$ cat config.mk
export PLATFORM = asap7
export DESIGN_NAME = obi_bank_demux
export DESIGN_NICKNAME = d
export VERILOG_FILES = /design/src/rtl/obi_pkg.sv /design/src/rtl/obi_resp_fifo.sv /design/src/rtl/obi_bank_demux.sv
export SDC_FILE = /design/constraint.sdc
export NUM_CORES = 1
export LEC_CHECK = 0
export BUFFER_PORTS_ARGS = -buffer_cell BUFx2_ASAP7_75t_R
export CORE_UTILIZATION = 40
export CORNER = TC
export CTS_CLUSTER_SIZE = 14
export DETAILED_ROUTE_END_ITERATION = 16
export MAX_ROUTING_LAYER = M5
export PLACE_DENSITY = 0.9
export SETUP_SLACK_MARGIN = 30.0
export SLEW_MARGIN = 20
export SYNTH_ARGS = -nofsm -noshare
export SYNTH_HDL_FRONTEND = slang
export SYNTH_SLANG_ARGS = --single-unit
$ cat constraint.sdc
# times in ps, capacitances in fF
create_clock -name clk_i -period 565 [get_ports clk_i]
set_clock_uncertainty 15 [all_clocks]
set_input_delay 28.25 -clock clk_i [delete_from_list [all_inputs] [get_ports clk_i]]
set_output_delay 28.25 -clock clk_i [all_outputs]
set_load 5 [all_outputs]
$ cat src/rtl/obi_pkg.sv
// OBI request/response types shared by the banked SRAM path, plus the
// per-transaction tracking entry used by the bank demux.
package obi_pkg;

  // Widest bank index a demux entry can carry (up to 16 banks).
  localparam int SEL_W = 4;

  typedef struct packed {
    logic        req;
    logic        we;
    logic [3:0]  be;
    logic [31:0] addr;
    logic [31:0] wdata;
  } obi_req_t;

  typedef struct packed {
    logic        gnt;
    logic        rvalid;
    logic [31:0] rdata;
  } obi_resp_t;

  typedef struct packed {
    logic [SEL_W-1:0] sel;
    logic             err;
  } bank_demux_entry_t;

endpackage

$ cat src/rtl/obi_resp_fifo.sv
// In-order tracking FIFO of outstanding demux transactions; a push into a
// full FIFO is accepted when a pop happens in the same cycle.
module obi_resp_fifo
  import obi_pkg::*;
#(
  parameter int DEPTH = 2
) (
  input  logic              clk,
  input  logic              rst,
  input  logic              push,
  input  logic              pop,
  input  bank_demux_entry_t din,
  output bank_demux_entry_t head,
  output logic              full,
  output logic              empty
);

  localparam int PW = (DEPTH > 1) ? $clog2(DEPTH) : 1;
  localparam int CW = $clog2(DEPTH + 1);

  bank_demux_entry_t mem [DEPTH];
  logic [PW-1:0] wptr, rptr;
  logic [CW-1:0] count;
  logic          do_push, do_pop;

  function automatic logic [PW-1:0] nxt(input logic [PW-1:0] p);
    return (p == PW'(DEPTH - 1)) ? '0 : p + PW'(1);
  endfunction

  assign full    = (count == CW'(DEPTH));
  assign empty   = (count == '0);
  assign do_pop  = pop && !empty;
  assign do_push = push && (!full || do_pop);
  assign head    = mem[rptr];

  always_ff @(posedge clk) begin
    if (rst) begin
      wptr  <= '0;
      rptr  <= '0;
      count <= '0;
    end else begin
      if (do_push) begin
        mem[wptr] <= din;
        wptr      <= nxt(wptr);
      end
      if (do_pop) rptr <= nxt(rptr);
      count <= count + CW'(do_push) - CW'(do_pop);
    end
  end

endmodule

$ cat src/rtl/obi_bank_demux.sv
// Address-decodes one OBI master onto NUM_BANKS bank ports and returns
// responses in issue order; bad addresses and gated banks are answered locally.
module obi_bank_demux
  import obi_pkg::*;
#(
  parameter int NUM_BANKS       = 2,
  parameter int BANK_ADDR_WIDTH = 15,
  parameter int INTERLEAVED     = 0,
  parameter int MAX_OUTSTANDING = 2
) (
  input  logic                      clk_i,
  input  logic                      rst_i,
  input  obi_req_t                  master_req_i,
  output obi_resp_t                 master_resp_o,
  output logic                      master_err_o,
  output obi_req_t  [NUM_BANKS-1:0] bank_req_o,
  input  obi_resp_t [NUM_BANKS-1:0] bank_resp_i,
  input  logic      [NUM_BANKS-1:0] bank_off_i,
  output logic                      protocol_err_o
);

  localparam int B  = $clog2(NUM_BANKS);
  localparam int HI = BANK_ADDR_WIDTH + B;
  localparam int CW = $clog2(MAX_OUTSTANDING + 1);

  logic [B-1:0]      sel, hsel;
  logic [31:0]       bank_addr, rsp_data;
  logic              req_err, gnt, pop, rsp_valid, rsp_err, stray;
  logic              full, empty, first_after_rst, err_pending;
  logic [CW-1:0]     err_cnt;
  logic [NUM_BANKS-1:0] bank_gnt;
  bank_demux_entry_t entry, head;
  logic              unused;

  always_comb begin
    if (INTERLEAVED != 0) begin
      sel       = master_req_i.addr[2 +: B];
      bank_addr = ((master_req_i.addr >> (2 + B)) << 2) | {30'd0, master_req_i.addr[1:0]};
    end else begin
      sel       = master_req_i.addr[BANK_ADDR_WIDTH +: B];
      bank_addr = master_req_i.addr;
    end
  end

  assign req_err = (|(master_req_i.addr >> HI)) || bank_off_i[sel];
  assign gnt     = master_req_i.req && !rst_i && (!full || pop);
  assign entry   = '{sel: SEL_W'(sel), err: req_err};
  assign hsel    = head.sel[B-1:0];

  obi_resp_fifo #(.DEPTH(MAX_OUTSTANDING)) u_fifo (
    .clk   (clk_i),
    .rst   (rst_i),
    .push  (gnt),
    .pop   (pop),
    .din   (entry),
    .head  (head),
    .full  (full),
    .empty (empty)
  );

  always_comb begin
    for (int b = 0; b < NUM_BANKS; b++) begin
      bank_req_o[b] = '0;
      bank_gnt[b]   = bank_resp_i[b].gnt;
      if (gnt && !req_err && sel == B'(b)) begin
        bank_req_o[b]      = master_req_i;
        bank_req_o[b].addr = bank_addr;
      end
    end
  end

  // Errored entries answer on their own as soon as they reach the head.
  assign err_pending = (err_cnt != '0);

  always_comb begin
    rsp_valid = 1'b0;
    rsp_err   = 1'b0;
    rsp_data  = '0;
    stray     = 1'b0;
    if (!empty && head.err) begin
      rsp_valid = err_pending;
      rsp_err   = err_pending;
    end else if (!empty) begin
      rsp_valid = bank_resp_i[hsel].rvalid;
      rsp_data  = bank_resp_i[hsel].rdata;
    end
    for (int b = 0; b < NUM_BANKS; b++)
      if (bank_resp_i[b].rvalid && (empty || head.err || hsel != B'(b))) stray = 1'b1;
  end

  assign pop = rsp_valid && !rst_i;

  always_comb begin
    master_resp_o.gnt    = gnt;
    master_resp_o.rvalid = pop;
    master_resp_o.rdata  = rst_i ? '0 : rsp_data;
    master_err_o         = rsp_err && !rst_i;
  end

  always_ff @(posedge clk_i) begin
    if (rst_i) begin
      err_cnt         <= '0;
      protocol_err_o  <= 1'b0;
      first_after_rst <= 1'b1;
    end else begin
      first_after_rst <= 1'b0;
      err_cnt         <= err_cnt + CW'(gnt && req_err) - CW'(pop && rsp_err);
      // Responses still draining from before reset are not protocol errors.
      if (stray && !first_after_rst) protocol_err_o <= 1'b1;
    end
  end

  assign unused = ^{bank_gnt, head.sel};

endmodule

$ cat asap7_excerpts/config.mk
# Some lines of asap7/config.mk
# A value set with ?= is a default, which the design's own settings replace.
export DONT_USE_CELLS          = *x1p*_ASAP7* *xp*_ASAP7*
export DONT_USE_CELLS          += SDF* ICG*
export MIN_ROUTING_LAYER       ?= M2
export MIN_CLK_ROUTING_LAYER   ?= M4
export MAX_ROUTING_LAYER       ?= M7
$ cat asap7_excerpts/tech.lef
# Some lines of asap7/lef/asap7_tech_1x_201209.lef
LAYER M1
  TYPE ROUTING ;
  DIRECTION VERTICAL ;
  PITCH 0.036 ;
  WIDTH 0.018 ;
END M1
LAYER M2
  TYPE ROUTING ;
  DIRECTION HORIZONTAL ;
  WIDTH 0.018 ;
  PITCH 0.045 0.036 ;
END M2
LAYER M3
  TYPE ROUTING ;
  DIRECTION VERTICAL ;
  PITCH 0.036 ;
  WIDTH 0.018 ;
END M3
LAYER M4
  TYPE ROUTING ;
  DIRECTION HORIZONTAL ;
  PITCH 0.048 ;
  WIDTH 0.024 ;
END M4
LAYER M5
  TYPE ROUTING ;
  DIRECTION VERTICAL ;
  PITCH 0.048 ;
  WIDTH 0.024 ;
END M5
LAYER M6
  TYPE ROUTING ;
  DIRECTION HORIZONTAL ;
  PITCH 0.064 ;
  WIDTH 0.032 ;
END M6
LAYER M7
  TYPE ROUTING ;
  DIRECTION VERTICAL ;
  PITCH 0.064 ;
  WIDTH 0.032 ;
  TYPE ROUTING ;
  DIRECTION VERTICAL ;
END M7
# Some lines of asap7/lef/asap7sc7p5t_28_R_1x_220121a.lef
SITE asap7sc7p5t
  CLASS CORE ;
  SIZE 0.054 BY 0.270 ;
END asap7sc7p5t
$ cat asap7_excerpts/setRC.tcl
# Some lines of asap7/setRC.tcl
# kohm/um and fF/um, for estimates until the routed wires are extracted.
set_layer_rc -layer M2 -resistance 4.62311E-02 -capacitance 1.84542E-01
set_layer_rc -layer M3 -resistance 3.63251E-02 -capacitance 1.53955E-01
set_layer_rc -layer M4 -resistance 2.03083E-02 -capacitance 1.89434E-01
set_layer_rc -layer M5 -resistance 1.93005E-02 -capacitance 1.71593E-01
set_layer_rc -layer M6 -resistance 1.18619E-02 -capacitance 1.76146E-01
set_layer_rc -layer M7 -resistance 1.25311E-02 -capacitance 1.47030E-01
set_wire_rc -signal -resistance 3.23151E-02 -capacitance 1.73323E-01
set_wire_rc -clock -resistance 5.13971E-02 -capacitance 1.44549E-01
$ cat asap7_excerpts/cells.lib
/* An excerpt, not the whole library; the values are those that the flow read. Cells: for some kinds
   of gate, the type with the most instances after synthesis of the first run. It also covers part
   of the worst setup path after layout of the first run. Some of that path's arcs have their delay
   table, with only the index points near the path's slews and loads. Of an arc's conditions, only
   those that set its delay on the path are kept. All files have the units and conditions of the
   first. Other cells, attributes and tables are omitted. */
/* asap7/lib/NLDM/asap7sc7p5t_AO_RVT_TT_nldm_211120.lib.gz */
library (asap7sc7p5t_AO_RVT_TT_nldm_211120) {
  delay_model : table_lookup;
  capacitive_load_unit (1,ff);
  leakage_power_unit : "1pW";
  time_unit : "1ps";
  voltage_unit : "1V";
  nom_temperature : 25;
  nom_voltage : 0.7;
  operating_conditions (PVT_0P7V_25C) {
    process : 1;
    temperature : 25;
    voltage : 0.7;
  }
  lu_table_template (delay_template_7x7_x1) {
    variable_1 : input_net_transition;
    variable_2 : total_output_net_capacitance;
  }
  cell (AO21x1_ASAP7_75t_R) {
    area : 0.08748;
    leakage_power () {
      value : 121.333;
    }
    pin (Y) {
      direction : output;
      function : "(A1 * A2) + (B)";
    }
    pin (A1) {
      direction : input;
      capacitance : 0.556025;
    }
    pin (A2) {
      direction : input;
      capacitance : 0.57002;
    }
    pin (B) {
      direction : input;
      capacitance : 0.570737;
    }
  }
  cell (AO21x2_ASAP7_75t_R) {
    area : 0.10206;
    pin (Y) {
      direction : output;
      function : "(A1 * A2) + (B)";
      timing () {
        related_pin : "B";
        timing_sense : positive_unate;
        timing_type : combinational;
        when : "(!A1 * A2)";
        cell_fall (delay_template_7x7_x1) {
          index_1 ("5, 10, 20");
          index_2 ("1.44, 2.88");
          values ( \
            "25.3696, 28.8538", \
            "26.6295, 30.1124", \
            "29.1894, 32.6963" \
          );
        }
      }
    }
    pin (A1) {
      direction : input;
      capacitance : 0.556339;
    }
    pin (A2) {
      direction : input;
      capacitance : 0.5718;
    }
    pin (B) {
      direction : input;
      capacitance : 0.572446;
    }
  }
}
/* asap7/lib/NLDM/asap7sc7p5t_INVBUF_RVT_TT_nldm_220122.lib.gz */
library (asap7sc7p5t_INVBUF_RVT_TT_nldm_211120) {
  lu_table_template (delay_template_7x7_x1) {
    variable_1 : input_net_transition;
    variable_2 : total_output_net_capacitance;
  }
  cell (BUFx2_ASAP7_75t_R) {
    area : 0.0729;
    leakage_power () {
      value : 136.426;
    }
    pin (Y) {
      direction : output;
      function : "A";
      timing () {
        related_pin : "A";
        timing_sense : positive_unate;
        timing_type : combinational;
        cell_rise (delay_template_7x7_x1) {
          index_1 ("10, 20");
          index_2 ("5.76, 11.52, 23.04");
          values ( \
            "28.3809, 39.8884, 62.7182", \
            "31.5351, 43.0399, 65.9169" \
          );
        }
      }
    }
    pin (A) {
      direction : input;
      capacitance : 0.534279;
    }
  }
  cell (BUFx3_ASAP7_75t_R) {
    area : 0.08748;
    pin (Y) {
      direction : output;
      function : "A";
      timing () {
        related_pin : "A";
        timing_sense : positive_unate;
        timing_type : combinational;
        cell_rise (delay_template_7x7_x1) {
          index_1 ("20, 40");
          index_2 ("5.76, 11.52, 23.04");
          values ( \
            "26.961, 34.7612, 50.1283", \
            "32.3295, 40.228, 55.5787" \
          );
        }
      }
    }
    pin (A) {
      direction : input;
      capacitance : 0.62959;
    }
  }
}
/* asap7/lib/NLDM/asap7sc7p5t_OA_RVT_TT_nldm_211120.lib.gz */
library (asap7sc7p5t_OA_RVT_TT_nldm_211120) {
  lu_table_template (delay_template_7x7_x1) {
    variable_1 : input_net_transition;
    variable_2 : total_output_net_capacitance;
  }
  cell (OA21x2_ASAP7_75t_R) {
    area : 0.10206;
    pin (Y) {
      direction : output;
      function : "(A1 * B) + (A2 * B)";
      timing () {
        related_pin : "B";
        timing_sense : positive_unate;
        timing_type : combinational;
        when : "(A1 * !A2)";
        cell_fall (delay_template_7x7_x1) {
          index_1 ("10, 20, 40");
          index_2 ("1.44, 2.88");
          values ( \
            "18.7101, 21.695", \
            "22.3075, 25.2924", \
            "28.3945, 31.4929" \
          );
        }
      }
    }
    pin (A1) {
      direction : input;
      capacitance : 0.554684;
    }
    pin (A2) {
      direction : input;
      capacitance : 0.584891;
    }
    pin (B) {
      direction : input;
      capacitance : 0.572654;
    }
  }
}
/* asap7/lib/NLDM/asap7sc7p5t_SEQ_RVT_TT_nldm_220123.lib */
library (asap7sc7p5t_SEQ_RVT_TT_nldm_220123) {
  lu_table_template (delay_template_7x7) {
    variable_1 : input_net_transition;
    variable_2 : total_output_net_capacitance;
  }
  cell (DFFHQNx1_ASAP7_75t_R) {
    area : 0.2916;
    pin (QN) {
      direction : output;
      function : "IQN";
      timing () {
        related_pin : "CLK";
        timing_sense : non_unate;
        timing_type : rising_edge;
        cell_fall (delay_template_7x7) {
          index_1 ("20, 40, 80");
          index_2 ("5.76, 11.52");
          values ( \
            "76.3841, 97.0178", \
            "82.014, 102.663", \
            "89.7627, 110.403" \
          );
        }
      }
    }
    pin (CLK) {
      direction : input;
      capacitance : 0.474736;
    }
    pin (D) {
      direction : input;
      capacitance : 0.558822;
    }
    ff (IQN,IQNN) {
      clocked_on : "CLK";
      next_state : "!D";
    }
  }
}
/* asap7/lib/NLDM/asap7sc7p5t_SIMPLE_RVT_TT_nldm_211120.lib.gz */
library (asap7sc7p5t_SIMPLE_RVT_TT_nldm_211120) {
  lu_table_template (delay_template_7x7_x1) {
    variable_1 : input_net_transition;
    variable_2 : total_output_net_capacitance;
  }
  cell (AND2x2_ASAP7_75t_R) {
    area : 0.08748;
    leakage_power () {
      value : 149.786;
    }
    pin (Y) {
      direction : output;
      function : "(A * B)";
      timing () {
        related_pin : "B";
        timing_sense : positive_unate;
        timing_type : combinational;
        cell_rise (delay_template_7x7_x1) {
          index_1 ("40, 80, 160");
          index_2 ("1.44, 2.88");
          values ( \
            "29.1856, 32.8519", \
            "35.9253, 39.6315", \
            "44.7857, 48.6958" \
          );
        }
      }
    }
    pin (A) {
      direction : input;
      capacitance : 0.483326;
    }
    pin (B) {
      direction : input;
      capacitance : 0.526322;
    }
  }
  cell (AND3x4_ASAP7_75t_R) {
    area : 0.20412;
    pin (Y) {
      direction : output;
      function : "(A * B * C)";
      timing () {
        related_pin : "B";
        timing_sense : positive_unate;
        timing_type : combinational;
        cell_rise (delay_template_7x7_x1) {
          index_1 ("20, 40");
          index_2 ("23.04, 46.08");
          values ( \
            "54.6614, 78.0385", \
            "59.2206, 82.595" \
          );
        }
      }
    }
    pin (A) {
      direction : input;
      capacitance : 0.994911;
    }
    pin (B) {
      direction : input;
      capacitance : 0.952843;
    }
    pin (C) {
      direction : input;
      capacitance : 0.984791;
    }
  }
}
The excerpt's cells in the synthesized netlist of the first run --
Cells by type:
- AND2x2 | number 175, area of all instances 15.309 µm²
- BUFx2 | number 48, area of all instances 3.499 µm²
- AO21x1 | number 39, area of all instances 3.412 µm²
- DFFHQNx1 | number 13, area of all instances 3.791 µm²
- OA21x2 | number 10, area of all instances 1.021 µm²
- AND3x4 | number 2, area of all instances 0.408 µm²
- AO21x2 | number 2, area of all instances 0.204 µm²
- types not in the excerpt (22) | number 68, area of all instances 7.275 µm²
- total | number 357, area of all instances 34.919 µm²

Cell delays on the worst setup path of the routed design of the first run --
Extracted parasitics: loads include the wires, and delays are computed at the effective capacitance, not at the whole load.
Start of the path: path kind register to output, launch clock arrival 42.0 ps
Arcs:
- DFFHQNx1 | timing arc CLK to QN, transitions rise to fall, input wire delay 0.0 ps, input transition 25.0 ps, fanout 7, load capacitance 6.09 fF, arc delay 78.5 ps
- AO21x2 | timing arc A2 to Y, transitions fall to fall, input wire delay 1.1 ps, input transition 57.2 ps, fanout 3, load capacitance 2.81 fF, arc delay 41.0 ps
- AO21x2 | timing arc B to Y, transitions fall to fall, input wire delay 0.1 ps, input transition 17.1 ps, fanout 3, load capacitance 2.40 fF, arc delay 30.7 ps
- OA21x2 | timing arc B to Y, transitions fall to fall, input wire delay 0.1 ps, input transition 15.1 ps, fanout 2, load capacitance 1.64 fF, arc delay 20.9 ps
- AOI221x1 | timing arc A2 to Y, transitions fall to rise, input wire delay 0.1 ps, input transition 12.5 ps, fanout 1, load capacitance 0.91 fF, arc delay 17.5 ps
- BUFx3 | timing arc A to Y, transitions rise to rise, input wire delay 0.1 ps, input transition 22.6 ps, fanout 12, load capacitance 10.73 fF, arc delay 33.2 ps
- AND3x4 | timing arc B to Y, transitions rise to rise, input wire delay 2.5 ps, input transition 38.5 ps, fanout 54, load capacitance 35.06 fF, arc delay 64.0 ps
- AND2x2 | timing arc B to Y, transitions rise to rise, input wire delay 14.8 ps, input transition 102.6 ps, fanout 1, load capacitance 0.55 fF, arc delay 36.1 ps
- BUFx2 | timing arc A to Y, transitions rise to rise, input wire delay 0.0 ps, input transition 11.0 ps, fanout 1, load capacitance 6.23 fF, arc delay 28.8 ps
At the end point: arrival time 413.3 ps, required time 521.8 ps, setup slack 108.5 ps

==> results.md, run 1 <==
- Crit path capture: bank_req_o[113]
- # rows: 34
- Logic gate share of total power: just over 60%
- Worst path arrival time: between 400 and 500 ps
- Primary FF master, synth: DFFHQNx1
- Final setup viols: 0
- Root buf cell: BUFx2
- Slowest stage cell, crit path: DFFHQNx1
- Longest Clk Path Bufs: 2
- Switching share of power: between 30% and 40%
- H-tree depth: 1
- Clock share of power: 11.9%
- FMAX: 2190 MHz
- Clk sink count: 13
- Setup CP Type: reg2out
- Psw: 52.1 µW
- R2R Path End: err_cnt[1]$_SDFF_PP0_
- Seq/Total Area, Yosys: 10.9%
- Clock period minus worst slack: 457 ps
- Worst Path Max Fanout: 54
- Mapped cell area: between 30 and 40 µm²
- RD Place Congestion: between 0.7 and 0.8
- Hold Vio Cnt, Final: 0
- Area growth, synth to finish: 55.1%
- I/O pin total: 318
- Crit path launch: u_fifo.count[0]$_SDFF_PP0_
- Fin Setup TNS: 0 ps
- Die Y-Extent: roughly 11 µm
- Seq cells post-synth: 13
- Pwr Density: roughly 2500 nW/µm²
- Total CTS buffers: 3
- Slew HR: between 40% and 50%
- Max stage delay on crit path: 79 ps
- Share of layout cells above drive strength 1: 79.1%
- Detailed Route WL: 1270 µm
- Number of diodes: 0
- Largest net degree at the start of global routing: 55
- Warnings, synthesis: 1
- MaxCap Viol Count: 0
- Setup ws final: 108 ps
- Worst Setup End Kind: output pin
- Number of global-route vias before repair: 4080
- Post-Syn Instances: between 300 and 400
- Vias: 3931
- Flop2flop setup slack: around 230 ps
- Critical Path Stages: 8
- Core footprint: 85.3 µm²
- Sequence of cells on the critical path: AO21x2 -> AO21x2 -> OA21x2 -> AOI221x1 -> BUFx3 -> AND3x4 -> AND2x2 -> BUFx2
- Drt first pass iters: 3
- WP buf/inv: 2
- RSZ-0062 raised after global routing: false
- Most frequent cells in the layout: 289 x BUFx2, 175 x AND2x2, 39 x AO21x1, 33 x TIELOx1, 13 x DFFHQNx1
- Initial Util: 41.0%
- WP data required: around 520 ps
- Setup slack at placement: 169 ps
- Fin. max-slew vios: 0
- DIE AREA: 129 µm²
- TritonCTS clock tree: built
- Maximum vdd drop: 0.00105 V
- Die W: 11.3 µm
- Most common cell after layout, fill and taps aside: BUFx2
- Crit share post-route: about 81%
- Total GRT Usage: 14.9%
- GRT Residual Overflow: 0
- Final ANT Viol Nets: 0
- Clock Latency Late Sink: 42 ps
- Mean Syn Cell Area: slightly below 0.1 µm²
- P_int: a little over 80 µW
- Critical Path Start Type: flip-flop
- Tightest Pin Transition: 183 ps
- Worst Hold Class: in2reg
- Post-CTS resize count: 0
- Wire per inst: 1.84 µm
- Leakage: 0.0636 µW
- Clock transition at path regs: 25 ps
- Reg2reg start: u_fifo.count[0]$_SDFF_PP0_
- R2R depth: 8
- Seq pwr share: about a quarter
- Hold path start: rst_i
- Netlist cell types: 29
- Dominant cells by area after synthesis: AND2x2 44%, DFFHQNx1 11%, BUFx2 10%
- Largest area contributor in the netlist: AND2x2
- Layout net count: 764
- Worst path top cell family by delay: compound AO/OA/AOI/OAI gates
- Final HPWL DP: 1130 µm
- Status: finished clean
- CP most frequent cell: AO21x2
- Yosys top cell area share: 43.8%
- Vias/cell: 5.71
- Drt first-iter violations: 77
- Ys async rst share: 0%
- DR DRC count: 0
- Global-route wire length before repair: 1880 µm
- Buffers on Ports: 282
sequential cells by signal, summed over array words and instances, names as in the netlist, named ones only:
signal / flops
err_cnt: 2
first_after_rst: 1
protocol_err_o: 1
u_fifo.count: 2
u_fifo.mem: 4
u_fifo.rptr: 1
u_fifo.wptr: 1
cell usage after synthesis (3+ instances only):
master,n
AO21x1,39
BUFx6f,10
AND3x1,5
AOI21x1,7
OAI21x1,3
BUFx2,48
NOR2x1,5
INVx1,10
OA21x2,10
AND2x2,175
NAND2x1,7
DFFHQNx1,13
OR4x1,3
area by class of cell:
class	instances	area (µm²)
tie	33	1.44
sequential	13	3.79
multi-input combinational	272	25.1
fill	445	31.1
timing repair buffer	288	21.0
tap	68	1.98
clock buffer	4	0.292
inverter	11	0.510
power by group through the flow:
stage	registers [µW]	clock network, µW	logic, µW
6_report	36.0	16.0	82.6
5_1_grt	36.2	16.7	86.5
4_1_cts	35.9	15.9	82.3
3_5_place_dp	37.1	0	81.9
3_3_place_gp	36.9	0	80.7
2_1_floorplan	36.1	0	67.1
stage by stage:
stage / std cells / area [µm²] / utilization, % / power [µW] / hold WS, ps
5_1_grt: 689 / 54.2 / 63.5 / 139 / 15.2
6_report: 689 / 54.2 / 63.5 / 135 / 14.7
4_1_cts: 689 / 54.2 / 63.5 / 134 / 14.6
2_1_floorplan: 389 / 36.3 / - / 103 / 2.64
3_3_place_gp: 682 / 53.6 / 62.9 / 118 / 27.7
3_5_place_dp: 682 / 53.6 / 62.9 / 119 / 27.7
tightest hold or removal path: stages:
cell and delay (ps):
BUFx2 15, BUFx2 23, BUFx2 22
repair_timing:
| item | CTS | global route |
|---|---|---|
| setup buffers | 0 | 0 |
| endpoints found under the hold margin | 2 | 0 |
| hold buffers | 3 | 0 |
cell families (layout without fill, tap and decap cells):
kind of cell,count (synthesis),in the layout,share of synthesized area [%]
other cells,1,33,0.125
flops,13,13,10.9
xor+xnor,2,2,0.919
compound gates,64,64,18.0
buf+inv,71,303,17.2
simple gates,206,206,52.9
worst min path at each step:
stage | slack [ps] | to | cells after the start
6_report | 15 | first_after_rst$_DFF_P_ | 3
5_1_grt | 15 | first_after_rst$_DFF_P_ | 3
4_1_cts | 15 | first_after_rst$_DFF_P_ | 3
3_5_place_dp | 28 | first_after_rst$_DFF_P_ | 1
3_3_place_gp | 28 | first_after_rst$_DFF_P_ | 1
2_1_floorplan | 3 | first_after_rst$_DFF_P_ | 0
routing by layer:
metal | wire length, µm | global-route usage [%] | up-vias
M4 | 293 | 9.41 | 148
M2 | 375 | 21.4 | 1785
M1 | - | - | 1585
M5 | 124 | 6.33 | 0
M3 | 478 | 20.0 | 413
M7 | 0 | - | -
M6 | 0 | - | 0
Note: power is estimated with default switching activity, not from simulation.
==> run 2, diff against run 1 <==
--- a/config.mk
+++ b/config.mk
@@ -6,12 +6,12 @@
 export NUM_CORES = 1
 export LEC_CHECK = 0
 export BUFFER_PORTS_ARGS = -buffer_cell BUFx2_ASAP7_75t_R
-export CORE_UTILIZATION = 40
+export CORE_UTILIZATION = 33
 export CORNER = TC
 export CTS_CLUSTER_SIZE = 14
 export DETAILED_ROUTE_END_ITERATION = 16
 export MAX_ROUTING_LAYER = M5
-export PLACE_DENSITY = 0.9
+export PLACE_DENSITY = 0.8
 export SETUP_SLACK_MARGIN = 30.0
 export SLEW_MARGIN = 20
 export SYNTH_ARGS = -nofsm -noshare
==> constraint.sdc (replaced) <==
# times in ps, capacitances in fF
create_clock -name clk_i -period 420 [get_ports clk_i]
set_clock_uncertainty 15 [all_clocks]
set_input_delay 21 -clock clk_i [delete_from_list [all_inputs] [get_ports clk_i]]
set_output_delay 21 -clock clk_i [all_outputs]
set_load 5 [all_outputs]
==> run 2 against run 1 <==
- worst setup slack worse by 64 ps
- worst hold slack worse by 4.4 ps
- clock power grew 36%
- design area rose by 2.9%
- total power is 38% higher
- non-clock buffer count rose by 5
- register-to-register slack got worse by 150 ps
- final cell count increased by 2.5%
- global-route usage down 1.9 points
- core utilization down 9.1 points
- largest power group unchanged
==> results.md, run 2 (same netlist as run 1, synthesis figures left out) <==
- Status: finished clean (unchanged)
- R2R Path End: err_cnt[1]$_SDFF_PP0_ (unchanged)
- Critical Path Start Type: flip-flop (unchanged)
- Area growth, synth to finish: 59.6% (was 55.1%)
- Most common cell after layout, fill and taps aside: BUFx2 (unchanged)
- Clock Latency Late Sink: 42 ps (about the same)
- Setup CP Type: reg2out (unchanged)
- Multi-input gate area: 26.0 µm² (was 25.1 µm²)
- Maximum vdd drop: 0.00131 V (was 0.00105 V)
- Worst Hold Class: in2reg (unchanged)
- Wire per inst: 1.88 µm (was 1.84 µm)
- Number of flip-flops in the largest register: 4 (unchanged)
- Flop2flop setup slack: 82 ps (was 230 ps)
- Hold Crit Depth: 3 (unchanged)
- M4 Use GR: 8.85% (was 9.41%)
- I/O pin total: 318 (unchanged)
- RD Place Congestion: 0.713 (was 0.752)
- Critical Path Stages: 8 (unchanged)
- Placed instance count: 690 (was 682)
- Vias/cell: 5.70 (was 5.71)
- Slew HR: 42.8% (was 42.9%)
- # rows: 37 (was 34)
- Longest Clk Path Bufs: 2 (unchanged)
- Die Y-Extent: 12.3 µm (was 11.3 µm)
- Setup slack at placement: 54.7 ps (was 169 ps)
- Register with the most flip-flops: u_fifo.mem (unchanged)
- Clk sink count: 13 (unchanged)
- Buffers on Ports: 282 (unchanged)
- Tightest Pin Transition: 183 ps (about the same)
- Number of fill cells: 550 (was 445)
- Storage element area: 3.79 µm² (unchanged)
- Initial Util: 34.1% (was 41.0%)
- Largest regs: u_fifo.mem x4, err_cnt x2, u_fifo.count x2 (unchanged)
- WP data required: 384 ps (was 522 ps)
- Number of global-route vias before repair: 4206 (was 4080)
- H-tree depth: 1 (unchanged)
- GR Layer Usage M3: 16.3% (was 20.0%)
- Crit share post-route: approximately nine tenths
- Core footprint: 102 µm² (was 85.3 µm²)
- Sequence of cells on the critical path: INVx1 -> AOI21x1 -> OA21x2 -> AOI221x1 -> BUFx6f -> AND3x2 -> AND2x2 -> BUFx2 (was AO21x2 -> AO21x2 -> OA21x2 -> AOI221x1 -> BUFx3 -> AND3x4 -> AND2x2 -> BUFx2)
- Setup ws final: 44.6 ps (was 108 ps)
- Fin. max-slew vios: 0 (unchanged)
- Most frequent cells in the layout: 289 x BUFx2, 175 x AND2x2, 39 x AO21x1, 33 x TIELOx1, 13 x DFFHQNx1 (unchanged)
- Final ANT Viol Nets: 0 (unchanged)
- Share of layout cells above drive strength 1: 79.4% (was 79.1%)
- Hold path start: rst_i (unchanged)
- Pwr Density: 3320 nW/µm² (was 2480 nW/µm²)
- Final HPWL DP: 1110 µm (was 1130 µm)
- Post-Layout Cell Count: 706 (was 689)
- GRT busiest layer: M2 (unchanged)
- Final Power: 185 µW (was 135 µW)
- Worst Hold End: first_after_rst$_DFF_P_ (unchanged)
- WP buf/inv: 3 (was 2)
- Leakage: 0.0656 µW (was 0.0636 µW)
- RSZ-0062 raised after global routing: true (was false)
- Root buf cell: BUFx2 (unchanged)
- Vias: 4022 (was 3931)
- FMAX: between 2000 and 3000 MHz
- Detailed Route WL: 1330 µm (was 1270 µm)
- Clock period minus worst slack: 375 ps
- Max stage delay on crit path: 59 ps (was 79 ps)
- Global-route wire length before repair: 1950 µm (was 1880 µm)
- DR DRC count: 0 (unchanged)
- Drt first pass iters: 3 (unchanged)
- Worst path top cell family by delay: buffers and inverters (was compound AO/OA/AOI/OAI gates)
- Worst Setup End Kind: output pin (unchanged)
- Worst path arrival time: 339 ps (was 413 ps)
- Worst Path Max Fanout: 13 (was 54)
- Clock transition at path regs: 25 ps (about the same)
- Final setup viols: 0 (unchanged)
- Drt first-iter violations: 77 (unchanged)
- GRT Residual Overflow: 0 (unchanged)
- Total GRT Usage: 13.0% (was 14.9%)
- R2R depth: 9 (was 8)
- Die W: 12.3 µm (was 11.3 µm)
- Layout net count: 775 (was 764)
- Hold Vio Cnt, Final: 0 (unchanged)
- TritonCTS clock tree: built (unchanged)
- Number of diodes: 0 (unchanged)
- Slowest stage cell, crit path: DFFHQNx1 (unchanged)
- DIE AREA: 151 µm² (was 129 µm²)
- Fin Setup TNS: 0 ps (unchanged)
- MaxCap Viol Count: 0 (unchanged)
- Total CTS buffers: 3 (unchanged)
- M2 Resource Use GR: 18.1% (was 21.4%)
- Largest net degree at the start of global routing: 34 (was 55)
[run 2: cell types whose count changed in the layout (fill, tap and decap cells not counted)]
| cell | delta |
|---|---|
| BUFx3 | +4 |
| AND3x2 | +3 |
| AND3x4 | +3 |
| BUFx6f | +1 |
[run 2: what timing repair did]
| action | 4_1_cts | 5_1_grt |
|---|---|---|
| endpoints found under the setup margin | 106 | 77 |
| hold buffers | 3 | 0 |
| pin swaps | 3 | 1 |
| resized for setup | 2 | 1 |
| hold endpoints to repair | 4 | 0 |
| setup buffers | 1 | 2 |
| gates cloned | 4 | 2 |
[run 2: layout make-up]
type,instances,area share [%]
Tie cell,33,2.59
Multi-Input combinational cell,278,46.7
Clock buffer,4,0.523
Tap cell,74,3.87
Inverter,11,0.916
Timing Repair Buffer,293,38.6
Sequential cell,13,6.80
[run 2: worst max-delay path by stage]
stage / startpoint / end / slack, ps
final: flip-flop / bank_req_o[3] / 45
after global routing: flip-flop / bank_req_o[3] / 28
after CTS: flip-flop / bank_req_o[116] / 38
after detailed placement: master_req_i[55] / bank_req_o[115] / 55
after global placement: master_req_i[55] / bank_req_o[104] / 57
after floorplan: u_fifo.count[1]$_SDFF_PP0_ / err_cnt[1]$_SDFF_PP0_ / 100
[run 2: where the power goes]
group	total (µW)	internal [µW]	leakage [µW]	switching, µW
Combinational	116	60.5	0.0624	55.8
Sequential	47.0	43.5	0.00290	3.49
Clock	21.7	9.67	0.000273	12.1
Total	185	114	0.0656	71.4
[run 2: worst reg2reg max path, stage by stage, from the launching register on]
cell,delay [ps]
DFFHQNx1,59
AND2x2,30
AOI21x1,25
OA21x2,33
AOI221x1,21
BUFx6f,28
BUFx3,32
AND3x2,24
OR4x2,49
NAND2x2,12
[run 2: layer usage]
layer / vias to the layer above / share of wire, % / wire length, µm
M7: - / 0 / 0
M6: 0 / 0 / 0
M5: 0 / 12 / 156
M4: 125 / 22 / 293
M3: 416 / 36 / 478
M2: 1862 / 30 / 398
M1: 1619 / - / -
[run 2: through the flow]
step | instance area, µm² | utilization, % | hold slack [ps]
finish | 55.7 | 54.4 | 10.3
global route | 55.7 | 54.4 | 10.1
CTS | 55.3 | 53.9 | 11.0
detailed placement | 54.0 | 52.7 | 22.5
global placement | 54.0 | 52.7 | 21.5
floorplan | 36.3 | - | -4.61
==> run 3, diff against run 2 <==
--- a/config.mk
+++ b/config.mk
@@ -6,12 +6,12 @@
 export NUM_CORES = 1
 export LEC_CHECK = 0
 export BUFFER_PORTS_ARGS = -buffer_cell BUFx2_ASAP7_75t_R
-export CORE_UTILIZATION = 33
+export CORE_UTILIZATION = 40
 export CORNER = TC
 export CTS_CLUSTER_SIZE = 14
 export DETAILED_ROUTE_END_ITERATION = 16
 export MAX_ROUTING_LAYER = M5
-export PLACE_DENSITY = 0.8
+export PLACE_DENSITY = 0.9
 export SETUP_SLACK_MARGIN = 30.0
 export SLEW_MARGIN = 20
 export SYNTH_ARGS = -nofsm -noshare
==> constraint.sdc (replaced) <==
# times in ps, capacitances in fF
create_clock -name clk_i -period 455 [get_ports clk_i]
set_clock_uncertainty 15 [all_clocks]
set_input_delay 22.75 -clock clk_i [delete_from_list [all_inputs] [get_ports clk_i]]
set_output_delay 22.75 -clock clk_i [all_outputs]
set_load 5 [all_outputs]
==> run 3 against run 2 <==
- critical path depth did not move
- die area down 15%
- first-iteration DRC count decreased by 13%
- worst setup slack improved by 3.6 ps
- register-to-register slack better by 17 ps
==> results.md, run 3 (same netlist as run 1, synthesis figures left out) <==
- Hold Crit Depth: 3 (unchanged)
- Clock transition at path regs: 24 ps (was 25 ps)
- Most common cell after layout, fill and taps aside: BUFx2 (unchanged)
- Buffers on Ports: 282 (unchanged)
- Worst path arrival time: 369 ps (was 339 ps)
- Maximum vdd drop: 0.00151 V (was 0.00131 V)
- Max stage delay on crit path: 79 ps (was 59 ps)
- H-tree depth: 1 (unchanged)
- Layout net count: 768 (was 775)
- WP buf/inv: 2 (was 3)
- Detailed Route WL: 1310 µm (was 1330 µm)
- Slowest stage cell, crit path: DFFHQNx1 (unchanged)
- Pwr Density: 3200 nW/µm² (was 3320 nW/µm²)
- Placed instance count: 682 (was 690)
- Worst path top cell family by delay: compound AO/OA/AOI/OAI gates (was buffers and inverters)
- Final ANT Viol Nets: 0 (unchanged)
- Clk sink count: 13 (unchanged)
- Longest Clk Path Bufs: 2 (unchanged)
- Root buf cell: BUFx2 (unchanged)
- Initial Util: 41.0% (was 34.1%)
- Area growth, synth to finish: 57.3% (was 59.6%)
- Vias: 3995 (was 4022)
- Setup slack at placement: 80.6 ps (was 54.7 ps)
- GRT Residual Overflow: 0 (unchanged)
- Die Y-Extent: 11.3 µm (was 12.3 µm)
- MaxCap Viol Count: 0 (unchanged)
- Fin. max-slew vios: 0 (unchanged)
- Vias/cell: 5.76 (was 5.70)
- Status: finished clean (unchanged)
- Share of layout cells above drive strength 1: 79.2% (was 79.4%)
- Number of fill cells: 434 (was 550)
- Setup CP Type: reg2out (unchanged)
- Dpl cell area: 53.6 µm² (was 54.0 µm²)
- Total CTS buffers: 3 (unchanged)
- Post-Layout Cell Count: 693 (was 706)
- Die W: 11.3 µm (was 12.3 µm)
- Slew HR: 42.8% (about the same)
- Worst Setup End Kind: output pin (unchanged)
- Largest regs: u_fifo.mem x4, err_cnt x2, u_fifo.count x2 (unchanged)
- Drt first-iter violations: 67 (was 77)
- Post-route cell area: 54.9 µm² (was 55.7 µm²)
- Global-route wire length before repair: 1870 µm (was 1950 µm)
- CP most frequent cell: AO21x2
- Sequence of cells on the critical path: AO21x2 -> AO21x2 -> OA21x2 -> AOI221x1 -> BUFx6f -> AND3x4 -> AND2x2 -> BUFx2 (was INVx1 -> AOI21x1 -> OA21x2 -> AOI221x1 -> BUFx6f -> AND3x2 -> AND2x2 -> BUFx2)
- DIE AREA: 129 µm² (was 151 µm²)
- Final HPWL DP: 1140 µm (was 1110 µm)
- TritonCTS clock tree: built (unchanged)
- # rows: 34 (was 37)
- Leakage: 0.0648 µW (was 0.0656 µW)
- Number of flip-flops in the largest register: 4 (unchanged)
- I/O pin total: 318 (unchanged)
- Worst Hold Class: in2reg (unchanged)
- Clock period minus worst slack: 407 ps
- Hold Vio Cnt, Final: 0 (unchanged)
- FMAX: 2460 MHz
- WP data required: 417 ps (was 384 ps)
- Core footprint: 85.3 µm² (was 102 µm²)
- R2R depth: 9 (unchanged)
- Largest net degree at the start of global routing: 55 (was 34)
- Critical Path Stages: 8 (unchanged)
- Drt first pass iters: 3 (unchanged)
- Tightest Pin Transition: 183 ps (about the same)
- Final setup viols: 0 (unchanged)
- Number of global-route vias before repair: 4010 (was 4206)
- Crit share post-route: 89.4%
- Wire per inst: 1.90 µm (was 1.88 µm)
- Worst Path Max Fanout: 27 (was 13)
- Register with the most flip-flops: u_fifo.mem (unchanged)
- Setup ws final: 48.2 ps (was 44.6 ps)
- Hold WS: 9.93 ps (was 10.3 ps)
- Number of diodes: 0 (unchanged)
- Most frequent cells in the layout: 288 x BUFx2, 175 x AND2x2, 39 x AO21x1, 33 x TIELOx1, 13 x DFFHQNx1 (was 289 x BUFx2, 175 x AND2x2, 39 x AO21x1, 33 x TIELOx1, 13 x DFFHQNx1)
- RD Place Congestion: 0.755 (was 0.713)
- Critical Path Start Type: flip-flop (unchanged)
- Fin Setup TNS: 0 ps (unchanged)
- RSZ-0062 raised after global routing: false (was true)
- Total GRT Usage: 14.8% (was 13.0%)
- DR DRC count: 0 (unchanged)
- Clock Latency Late Sink: 43 ps (was 42 ps)
## run 3: changes by cell type in the layout (fill, tap and decap cells not counted), sizes merged
cell / before / now
AND3: 14 / 11
BUF: 297 / 293
## run 3: final cells by class
cell class                      instances  area [µm²]  area share [%]
Clock buffer                            4       0.423           0.770
Tap cell                               68        1.98            3.61
Tie cell                               33        1.44            2.63
Multi-Input combinational cell        275        25.6            46.6
Timing Repair Buffer                  289        21.2            38.6
Inverter                               11       0.510           0.929
Sequential cell                        13        3.79            6.90
## run 3: what timing repair did
item	in CTS	in global routing
hold buffers	3	0
setup endpoints to repair	4	104
endpoints found under the hold margin	4	0
setup buffers	0	1
resized for setup	0	2
gates cloned	0	3
pin swaps	0	3
## run 3: tightest hold or removal path: stages
cell and delay, ps:
BUFx2 15, BUFx2 23, BUFx2 21
## run 3: report_power, final
group | total (µW) | leakage, µW | internal, µW | switching [µW]
clock | 27.6 | 0.000512 | 15.9 | 11.7
sequential | 44.6 | 0.00290 | 40.2 | 4.43
combinational | 103 | 0.0614 | 53.6 | 49.8
total | 176 | 0.0648 | 110 | 65.9
## run 3: through the flow
stage	utilization, %	total power (µW)
2_1_floorplan	-	128
3_3_place_gp	62.9	146
3_5_place_dp	62.9	148
4_1_cts	63.7	175
5_1_grt	64.4	182
6_report	64.4	176
## run 3: layer usage
metal  up-vias  routed length (µm)  track usage [%]
M2        1835                 410             22.2
M5           0                 116             5.96
M3         425                 514             19.5
M1        1599                   -                -
M4         136                 272             9.03
M7           -                   0                -
M6           0                   0                -
## run 3: final timing paths
kind,start,to,slack [ps]
hold reg to reg,u_fifo.mem[1][0]$_DFFE_PP_,u_fifo.mem[1][0]$_DFFE_PP_,45
setup reg to reg,u_fifo.count[0]$_SDFF_PP0_,err_cnt[1]$_SDFF_PP0_,99
hold / removal,rst_i,first_after_rst$_DFF_P_,10
setup / recovery,u_fifo.count[0]$_SDFF_PP0_,bank_req_o[113],48
